File: src/rtl/pc_fetch_seq.sv
// Program-counter register and fetch sequencer driving a req/ack instruction-memory port.
// Optional misaligned-target trap is enabled by defining PC_MISALIGN_TRAP_EN.
module pc_fetch_seq #(
  parameter int              PC_W     = 16,
  parameter logic [PC_W-1:0] RESET_PC = 16'h0000,
  parameter int              INC      = 2,
  parameter logic [PC_W-1:0] TRAP_VEC = 16'h0010
) (
  input  logic            clk_i,
  input  logic            rst_i,
  input  logic            stall_i,
  input  logic            br_take_i,
  input  logic [PC_W-1:0] br_offset_i,
  input  logic            jmp_take_i,
  input  logic [PC_W-1:0] jmp_addr_i,
  output logic            fetch_req_o,
  output logic [PC_W-1:0] fetch_addr_o,
  input  logic            fetch_ack_i,
  output logic [PC_W-1:0] pc_o,
  output logic [PC_W-1:0] pc_seq_o,
  output logic            trap_o
);

  typedef enum logic [1:0] {S_BOOT, S_REQ, S_WAIT, S_HOLD} state_t;

  state_t          state_q;
  logic [PC_W-1:0] pc_q;
  logic            fetch_req_q;
  logic            trap_q;
  logic            pend_q;
  logic [PC_W-1:0] pend_tgt_q;

  logic            redir;
  logic [PC_W-1:0] redir_tgt;
  logic [PC_W-1:0] pc_seq;
  logic [PC_W-1:0] sel_pc;
  logic            misalign;
  logic [PC_W-1:0] next_pc_d;

  assign pc_seq = pc_q + PC_W'(INC);

  // Target selection shared by the ack path and the HOLD exit path; only the
  // fallback differs (advance after an accepted fetch, stay put when resuming).
  always_comb begin
    // NOTE: every output of this block gets a default first so no latch is inferred.
    misalign  = 1'b0;
    redir     = jmp_take_i | br_take_i;
    redir_tgt = jmp_take_i ? jmp_addr_i : pc_q + br_offset_i;
    if (redir)                 sel_pc = redir_tgt;
    else if (pend_q)           sel_pc = pend_tgt_q;
    else if (state_q == S_HOLD) sel_pc = pc_q;
    else                       sel_pc = pc_seq;
`ifdef PC_MISALIGN_TRAP_EN
    misalign = (sel_pc % PC_W'(INC)) != '0;
`endif
    next_pc_d = misalign ? TRAP_VEC : sel_pc;
  end

  // NOTE: state is updated with non-blocking assignments only, so every branch
  // below sees the pre-edge values of all registers.
  always_ff @(posedge clk_i) begin
    if (rst_i) begin
      state_q     <= S_BOOT;
      pc_q        <= RESET_PC;
      fetch_req_q <= 1'b0;
      trap_q      <= 1'b0;
      pend_q      <= 1'b0;
      pend_tgt_q  <= '0;
    end else begin
      trap_q <= 1'b0;
      case (state_q)
        S_BOOT: begin
          state_q     <= S_REQ;
          fetch_req_q <= 1'b1;
          if (redir) begin
            pend_q     <= 1'b1;
            pend_tgt_q <= redir_tgt;
          end
        end
        S_REQ, S_WAIT: begin
          if (fetch_ack_i) begin
            pc_q   <= next_pc_d;
            trap_q <= misalign;
            pend_q <= 1'b0;
            if (stall_i) begin
              state_q     <= S_HOLD;
              fetch_req_q <= 1'b0;
            end else begin
              state_q     <= S_REQ;
              fetch_req_q <= 1'b1;
            end
          end else begin
            // The request in flight keeps its address; redirects wait for its ack.
            if (redir) begin
              pend_q     <= 1'b1;
              pend_tgt_q <= redir_tgt;
            end
            if (state_q == S_REQ && stall_i) begin
              state_q     <= S_HOLD;
              fetch_req_q <= 1'b0;
            end else if (state_q == S_REQ) begin
              state_q <= S_WAIT;
            end
          end
        end
        S_HOLD: begin
          if (stall_i) begin
            if (redir) begin
              pend_q     <= 1'b1;
              pend_tgt_q <= redir_tgt;
            end
          end else begin
            pc_q        <= next_pc_d;
            trap_q      <= misalign;
            pend_q      <= 1'b0;
            state_q     <= S_REQ;
            fetch_req_q <= 1'b1;
          end
        end
        default: begin
          state_q     <= S_BOOT;
          fetch_req_q <= 1'b0;
        end
      endcase
    end
  end

  assign fetch_req_o  = fetch_req_q;
  assign fetch_addr_o = pc_q;
  assign pc_o         = pc_q;
  assign pc_seq_o     = pc_seq;
  assign trap_o       = trap_q;

endmodule

File: config.mk
export PLATFORM = asap7
export DESIGN_NAME = pc_fetch_seq
export DESIGN_NICKNAME = d
export VERILOG_FILES = /design/src/rtl/pc_fetch_seq.sv
export SDC_FILE = /design/constraint.sdc
export NUM_CORES = 1
export LEC_CHECK = 0
export BUFFER_PORTS_ARGS = -buffer_cell BUFx2_ASAP7_75t_R
export CAP_MARGIN = 5
export CORE_MARGIN = 1
export CORE_UTILIZATION = 25
export CORNER = BC
export DETAILED_ROUTE_END_ITERATION = 16
export MAX_ROUTING_LAYER = M5
export PLACE_DENSITY = 0.45
export SLEW_MARGIN = 40
export SYNTH_ARGS = -nofsm -noshare
export SYNTH_HDL_FRONTEND = slang
export SYNTH_SLANG_ARGS = --single-unit
File: constraint.sdc
# times in ps, capacitances in fF
create_clock -name clk_i -period 410 [get_ports clk_i]
set_clock_uncertainty 20 [all_clocks]
set_input_delay 61.5 -clock clk_i [delete_from_list [all_inputs] [get_ports clk_i]]
set_output_delay 61.5 -clock clk_i [all_outputs]
set_load 1 [all_outputs]
==> flow_summary.ini, run 1 <==
[outcome]
outcome = complete, no violations

[die]
die_x_um = 15.8
fp.coreArea_um2 = 185
fp-row-count = 50
dieHeight_um = 15.8
io_pins = 88
die-area_um2 = 249
initial_core_util_pct = 25.7

[synth]
yosysWarnings = 1
syn_area_um2 = 47.5
ys_seq_area_share_pct = 22.1
syn_inst = 400
synth_fp_nets = 439
ys_ff_latch = 36
syn_avg_cell_area_um2 = 0.119
ys_types = 33

[worst_setup_path]
path_class = flip-flop to output port
worstSetupEndpointType = output port
r2r_cells = 11
r2r_end = pend_tgt_q[14]
cpPeakStageDelay_ps = 50
path_max_fanout = 5
worstPathCellList = OR5x1 -> OR4x1 -> OR4x1 -> OR3x1 -> OR2x2 -> XNOR2x2 -> BUFx2
start_kind = flip-flop
cp_slowest_cell = DFFHQNx1
cp.required_ps = 329
cp_common_cell = OR4x1
ff2ff_setup_slack_ps = 81
worstReg2RegStart = fetch_addr_o[1]
critPathArrivalTime_ps = 299

[job]
cap_violations = 0

[placed_design]
placed_cell_area_um2 = 54.3
dp_hpwl_um = 963
io_buffers = 86
gp_congestion = 0.577
dp.cells = 551

[pwr]
p_leak_nw = 35.4
power.density_nw_per_um2 = 10000
power_uw = 553
ir_worst_vdd_uv = 2030

[hold_path]
min_path_cells = 2
whs_endpoint = state_q[0]
min-delay-start = fetch_ack_i
hold_class = input pin to flip-flop

[timing]
min_period_ps = 380
fmax_ghz = 2.63
report.final.slew_viol_count = 0
hold_violations = 0
fin_crit_sh_pct = 92.8
finalSetupViolCount = 0
hold_slack_ps = 19.7
worst_slew_pin_slew_ps = 79.5
fin_tns_setup_ps = 0
grt_setup_unrepaired = no
max_slew_margin_pct = 75.2

[clock_tree]
cts.hold.buffers_added = 0
cts_setup_buffers = 0
cts_tree = built
cts.sinks = 36
clockRootBuffer = BUFx4
cts_buffer_depth = 2
post_cts_resized = 0
worstSkewPairLatency_ps = 43
clk_pin_slew_ps = 18
numCtsBuffers = 5
htree_levels = 2

[drt]
dr.pass1.iters = 4
drtIter0Drc = 90
wl_m2_um = 585
routedWlPerCell_um = 2.34
ant_nets = 0
via_per_inst = 6.99
wl_m3_um = 579
dr_wl_m4_um = 89
vias = 3916
wl_mm = 1.31
drc = 0

[final_layout]
nets = 498
drive_gt1_share_pct = 53.9
n_fill_cell = 903
stdcell_area_um2 = 55.2
n_antenna_cell = 0
fin_cells = 560
area_growth_syn_to_layout_pct = 16.0

[global_route]
use_m4_pct = 1.40
grt_pass1_wl_mm = 1.96
grt_use_m3_pct = 11.7
grt_pass1_vias = 3719
grt_overflow = 0
busiest_layer = M2
grt_max_degree = 33
track_usage_pct = 8.18
grt_use_m2_pct = 15.5
layer usage:
metal	up-vias	share of wire, %
M5	0	4.1
M3	207	44
M1	1497	-
M7	-	0
M4	42	6.8
M6	0	0
M2	2170	45
worst max path at each step:
stage,endpoint,from,slack (ps),depth (start not counted)
floorplan,pend_tgt_q[12],fetch_addr_o[1],96,11
global placement,pend_tgt_q[14],br_offset_i[0],75,12
detailed placement,pend_tgt_q[14],br_offset_i[0],73,12
CTS,pc_seq_o[15],fetch_addr_o[4],29,7
global route,pc_seq_o[15],fetch_addr_o[4],22,7
finish,pc_seq_o[15],fetch_addr_o[2],30,7
where the power goes:
part	total (mW)	switching [mW]	internal, mW
registers	0.179	0.0203	0.159
logic	0.285	0.128	0.157
clock network	0.0890	0.0477	0.0413
logic make-up (layout without fill, tap and decap cells):
logic type | Yosys count | in the layout | synth area share [%]
compound gates | 122 | 122 | 29.8
simple gates | 119 | 119 | 22.4
buf+inv | 71 | 131 | 8.98
xor+xnor | 39 | 39 | 13.2
flops | 36 | 36 | 22.1
fa+ha+maj | 12 | 12 | 3.47
other cells | 1 | 1 | 0.0920
cell usage after synthesis, drive strengths merged:
cell / n / area (um^2)
AND2: 26 / 2.27
INV: 31 / 1.36
XNOR2: 29 / 4.65
OA211: 34 / 3.97
FA: 1 / 0.204
NOR3: 1 / 0.160
AO22: 4 / 0.525
AO32: 1 / 0.117
AO221: 8 / 1.17
AND5: 1 / 0.117
AOI21: 5 / 0.583
AO31: 1 / 0.233
OAI21: 5 / 0.583
OA22: 2 / 0.292
OR3: 18 / 1.57
XOR2: 10 / 1.60
AND4: 3 / 0.306
OA222: 1 / 0.175
OR2: 13 / 1.14
TIELO: 1 / 0.0437
OR5: 2 / 0.233
AO33: 1 / 0.146
NOR2: 13 / 1.14
AOI221: 2 / 0.408
NAND2: 33 / 2.89
DFFHQN: 36 / 10.5
OR4: 3 / 0.306
AND3: 6 / 0.525
AO21: 31 / 2.71
MAJ: 11 / 1.44
BUF: 40 / 2.92
AOI211: 7 / 1.22
OA21: 20 / 2.04
through the flow:
step / util, % / setup WS [ps]
2_1_floorplan: - / 95.7
3_3_place_gp: 29.3 / 75.3
3_5_place_dp: 29.3 / 72.7
4_1_cts: 29.7 / 28.8
5_1_grt: 29.8 / 22.0
6_report: 29.8 / 29.5
flip-flops by register name, summed over array words and instances (netlist names):
name,cells
fetch_addr_o,16
pend_q,1
pend_tgt_q,16
fetch_req_o,1
state_q,2
worst max-delay path, delay by kind of cell, from the launching register on:
kind	cells	cell delay [ps]
simple gates	5	170
xor+xnor	1	20
buf+inv	1	13
flops	1	50
cell type report:
type                    instances  area [um^2]  area share (%)
flip-flops and latches         36         10.5            19.0
well taps                     100         2.92            5.29
clock buffers                   8        0.773            1.40
inverters                      31         1.36            2.46
repair buffers                 92         6.85            12.4
multi-input cells             292         32.7            59.3
tie cells                       1       0.0437          0.0793
layout by cell type, fill, tap and decap left out, drive strengths merged, types with 5 or more instances in the layout:
master	synthesis	final
AOI211	7	7
MAJ	11	11
NOR2	13	13
XNOR2	29	29
AND2	26	26
AOI21	5	5
OR2	13	13
DFFHQN	36	36
OA211	34	34
OAI21	5	5
AND3	6	6
AO21	31	31
NAND2	33	33
INV	31	31
AO221	8	8
OR3	18	18
OA21	20	20
XOR2	10	10
BUF	40	100
(Power assumes the default switching activity.)
==> run 2, diff against run 1 <==
CORE_ASPECT_RATIO = 0.75   (was not set)
==> run 2 against run 1 <==
Effect of this change:
- final cell count shrank 2.5%
- utilization decreased by 0.093 points
- critical path depth did not move
- count of clock-buffer cells in the layout fell by 1
- global-route usage is 0.075 points higher
- routed wire length is 2.1% higher
- combinational power about the same
- die area is 0.24% higher
==> flow_summary.ini, run 2 (synthesis gave the netlist of run 1 again) <==
[clock_tree]
post_cts_resized = 0
numCtsBuffers = 5
cts.hold.buffers_added = 0
htree_levels = 2
cts.sinks = 36
cts_setup_buffers = 0
clk_pin_slew_ps = 19
cts_tree = built
clockRootBuffer = BUFx4
cts_buffer_depth = 2
worstSkewPairLatency_ps = 43

[die]
dieHeight_um = 13.9
die-area_um2 = 250
initial_core_util_pct = 25.8
fp-row-count = 43
fp.coreArea_um2 = 184
io_pins = 88
die_x_um = 17.9

[timing]
fin_tns_setup_ps = 0
min_period_ps = 385
finalSetupViolCount = 0
hold_violations = 0
worst_slew_pin_slew_ps = 103
max_slew_margin_pct = 67.8
fmax_ghz = 2.60
fin_crit_sh_pct = 93.9
report.final.slew_viol_count = 0
grt_setup_unrepaired = no

[final_layout]
n_antenna_cell = 0
nets = 498
post-route-util_pct = 29.7
final_cell_mix = 86 x BUFx2, 36 x DFFHQNx1, 34 x OA211x2
stdcell_area_um2 = 54.7
final_common_cell = BUFx2
drive_gt1_share_pct = 53.9
area_growth_syn_to_layout_pct = 15.1

[pwr]
ir_worst_vdd_uv = 2040
power.density_nw_per_um2 = 10200
p_leak_nw = 35.4

[global_route]
grt_overflow = 0
grt_pass1_wl_mm = 2.00
track_usage_pct = 8.25
grt_max_degree = 33
grt_pass1_vias = 3658

[worst_setup_path]
cp.required_ps = 329
worstPathCellList = OR5x1 -> OR4x1 -> OR4x1 -> OR3x1 -> OR2x2 -> XNOR2x2 -> BUFx2
cpPeakStageDelay_ps = 50
cp_common_cell = OR4x1
r2r_end = pend_tgt_q[14]
path_class = flip-flop to output port
path_max_fanout = 5
start_kind = flip-flop
cp_slowest_cell = DFFHQNx1
r2r_cells = 11
critPathArrivalTime_ps = 303
ff2ff_setup_slack_ps = 79
worstReg2RegStart = fetch_addr_o[1]
worstSetupEndpointType = output port

[placed_design]
io_buffers = 86
placed_cell_area_um2 = 53.9
gp_congestion = 0.584
dp_hpwl_mm = 1.01

[drt]
dr.pass1.iters = 3
routedWlPerCell_um = 2.45
ant_nets = 0
via_per_inst = 7.06
drtIter0Drc = 92
drc = 0
vias = 3855
wl_mm = 1.34

[hold_path]
hold_class = input pin to flip-flop
min_path_cells = 2
whs_endpoint = state_q[0]
min-delay-start = fetch_ack_i

[outcome]
outcome = complete, no violations

[job]
cap_violations = 0
==> run 2: cell types whose count changed in the layout (fill, tap and decap cells not counted), sizes merged <==
| cell | change |
|---|---|
| INV | +1 |
| BUF | -1 |
==> run 2: routing by layer <==
layer | vias to the layer above | part of all wire, % | wire length, um | track usage [%]
M1 | 1497 | - | - | -
M7 | - | 0 | 0 | -
M3 | 205 | 43 | 580 | 11.5
M5 | 0 | 3.4 | 45 | 1.53
M4 | 61 | 6.3 | 84 | 1.88
M6 | 0 | 0 | 0 | -
M2 | 2092 | 47 | 625 | 16.1
==> run 2: area by class of cell <==
class	count	area (um^2)
clock buffers	7	0.744
clock inverters	1	0.0729
fillers	920	130
inverters	31	1.36
multi-input cells	292	32.7
flip-flops and latches	36	10.5
well taps	86	2.51
tie cells	1	0.0437
repair buffers	92	6.79
==> run 2: how the worst max path moves through the flow <==
stage,start,end,cells after the start
finish,fetch_addr_o[2],pc_seq_o[15],7
floorplan,fetch_addr_o[1],pend_tgt_q[12],11
CTS,fetch_addr_o[2],pc_seq_o[15],7
global placement,br_offset_i[0],pend_tgt_q[12],12
detailed placement,br_offset_i[0],pend_tgt_q[14],12
global route,fetch_addr_o[2],pc_seq_o[15],7
==> run 2: power by group <==
part	switching (mW)	internal, mW	total (mW)	leakage (nW)
Clock	0.0514	0.0423	0.0937	0.603
Sequential	0.0205	0.159	0.179	5.78
Combinational	0.128	0.156	0.285	29.0
==> run 2: worst max-delay path: cells and delay by family (launching register included) <==
kind / cells / cell delay (ps)
xor+xnor: 1 / 20
buf+inv: 1 / 13
simple gates: 5 / 173
flops: 1 / 50
==> run 2: stage by stage <==
| step | setup WS, ps | total power, mW | cells | hold WS [ps] |
|---|---|---|---|---|
| global route | 16.6 | 0.578 | 546 | 17.9 |
| global placement | 75.9 | 0.472 | 538 | 19.8 |
| detailed placement | 73.4 | 0.471 | 538 | 19.3 |
| floorplan | 95.7 | 0.415 | 400 | 18.0 |
| finish | 25.0 | 0.558 | 546 | 18.6 |
| CTS | 25.8 | 0.562 | 546 | 17.7 |
==> run 3, diff against run 2 <==
clock period = 480 ps   (was 410 ps; I/O delays follow)
==> run 3 against run 2 <==
Effect of this change:
- worst hold slack better by 1.2 ps
- die area stayed put
- clock power is 19% lower
- register-to-register slack better by 69 ps
- total power is 16% lower
- routed wire length is 3.1% lower
- setup slack better by 62 ps
- sequential cell count stayed put
- critical path type unchanged
- critical endpoint unchanged
- largest power group unchanged
==> flow_summary.ini, run 3 (synthesis gave the netlist of run 1 again) <==
[placed_design]
io_buffers = 86
gp_congestion = 0.601
dp_hpwl_um = 986
placed_cell_area_um2 = 53.5
dp.cells = 533

[pwr]
comb_power_share_pct = 51.4
clkPwrFrac_pct = 16.1
power_frac_seq_pct = 32.5
ir_worst_vdd_uv = 1650
internal_power_uw = 304
p_sw_uw = 167
power.density_nw_per_um2 = 8680
swShare_pct = 35.5
p_leak_nw = 35.0

[final_layout]
stdcell_area_um2 = 54.3
area_growth_syn_to_layout_pct = 14.1
n_antenna_cell = 0
post-route-util_pct = 29.4
drive_gt1_share_pct = 53.4
fin_cells = 541
final_common_cell = BUFx2
nets = 493
final_cell_mix = 88 x BUFx2, 36 x DFFHQNx1, 34 x OA211x2

[clock_tree]
clk_pin_slew_ps = 17
cts.hold.buffers_added = 0
htree_levels = 2
post_cts_resized = 0
cts_tree = built
cts_setup_buffers = 0
worstSkewPairLatency_ps = 42
cts_buffer_depth = 2
clockRootBuffer = BUFx4
cts.sinks = 36
numCtsBuffers = 5

[outcome]
outcome = complete, no violations

[worst_setup_path]
crit_path_end = pc_seq_o[15]
path_max_fanout = 5
startpoint = fetch_addr_o[2]
r2r_end = pend_tgt_q[14]
ff2ff_setup_slack_ps = 147
start_kind = flip-flop
cp.required_ps = 388
critPathArrivalTime_ps = 301
worstSetupEndpointType = output port
path_class = flip-flop to output port
worstReg2RegStart = fetch_addr_o[1]
r2r_cells = 11

[drt]
vias = 3896
via_per_inst = 7.20
ant_nets = 0
drtIter0Drc = 115
dr.pass1.iters = 3
wl_mm = 1.29
drc = 0
routedWlPerCell_um = 2.39

[die]
fp-row-count = 43
fp.coreArea_um2 = 184
io_pins = 88
die-area_um2 = 250
initial_core_util_pct = 25.8
die_x_um = 17.9
dieHeight_um = 13.9

[timing]
fmax_ghz = 2.54
fin_tns_setup_ps = 0
fin_crit_sh_pct = 81.9
hold_violations = 0
min_period_ps = 393
finalSetupViolCount = 0
max_slew_margin_pct = 61.8
grt_setup_unrepaired = no
report.final.slew_viol_count = 0
worst_slew_pin_slew_ps = 122

[global_route]
grt_pass1_wl_mm = 1.96
grt_overflow = 0
grt_pass1_vias = 3754
grt_max_degree = 34
track_usage_pct = 8.07

[hold_path]
hold_class = flip-flop to flip-flop

[job]
cap_violations = 0
-- run 3: cell count changes in the layout (fill, tap and decap cells not counted) --
cell / change
BUFx4f: -1
BUFx3: -5
INVx3: -1
BUFx2: +2
-- run 3: how the worst min path moves through the flow --
| stage | start | slack [ps] | endpoint | cells past startpoint |
|---|---|---|---|---|
| 5_1_grt | pend_tgt_q[6] | 22 | pend_tgt_q[6] | 1 |
| 3_5_place_dp | pend_tgt_q[3] | 20 | pend_tgt_q[3] | 1 |
| 4_1_cts | pend_tgt_q[3] | 20 | pend_tgt_q[3] | 1 |
| 3_3_place_gp | pend_tgt_q[6] | 20 | pend_tgt_q[6] | 1 |
| 6_report | pend_tgt_q[3] | 20 | pend_tgt_q[3] | 1 |
| 2_1_floorplan | pend_tgt_q[6] | 18 | pend_tgt_q[6] | 1 |
-- run 3: worst max-delay path: stages (launching register included) --
cell and delay, ps:
DFFHQNx1 50, OR5x1 47, OR4x1 40, OR4x1 39, OR3x1 27, OR2x2 20
XNOR2x2 20, BUFx2 13
-- run 3: per-layer routing --
| layer | vias up | wire length [um] | track usage [%] |
|---|---|---|---|
| M1 | 1487 | - | - |
| M5 | 0 | 48 | 1.48 |
| M4 | 57 | 83 | 1.72 |
| M7 | - | 0 | - |
| M6 | 0 | 0 | - |
| M3 | 194 | 560 | 11.3 |
| M2 | 2158 | 601 | 15.7 |
-- run 3: power groups by stage --
stage / combinational (mW) / clock, mW / sequential, mW
6_report: 0.242 / 0.0757 / 0.153
5_1_grt: 0.255 / 0.0805 / 0.154
4_1_cts: 0.244 / 0.0766 / 0.153
3_5_place_dp: 0.243 / 0 / 0.157
3_3_place_gp: 0.244 / 0 / 0.157
2_1_floorplan: 0.201 / 0 / 0.154
-- run 3: stage by stage --
stage | setup WS, ps | hold slack, ps | power [mW]
final | 86.8 | 19.7 | 0.471
after floorplan | 164 | 18.0 | 0.355
after global routing | 76.4 | 22.3 | 0.490
after global placement | 124 | 19.8 | 0.401
after CTS | 83.9 | 20.4 | 0.474
after detailed placement | 121 | 19.7 | 0.401
-- run 3: layout make-up --
class                   count  area, um^2
fillers                   883         130
multi-input cells         292        32.7
flip-flops and latches     36        10.5
repair buffers             87        6.36
well taps                  86        2.51
inverters                  31        1.36
clock buffers               8       0.773
tie cells                   1      0.0437
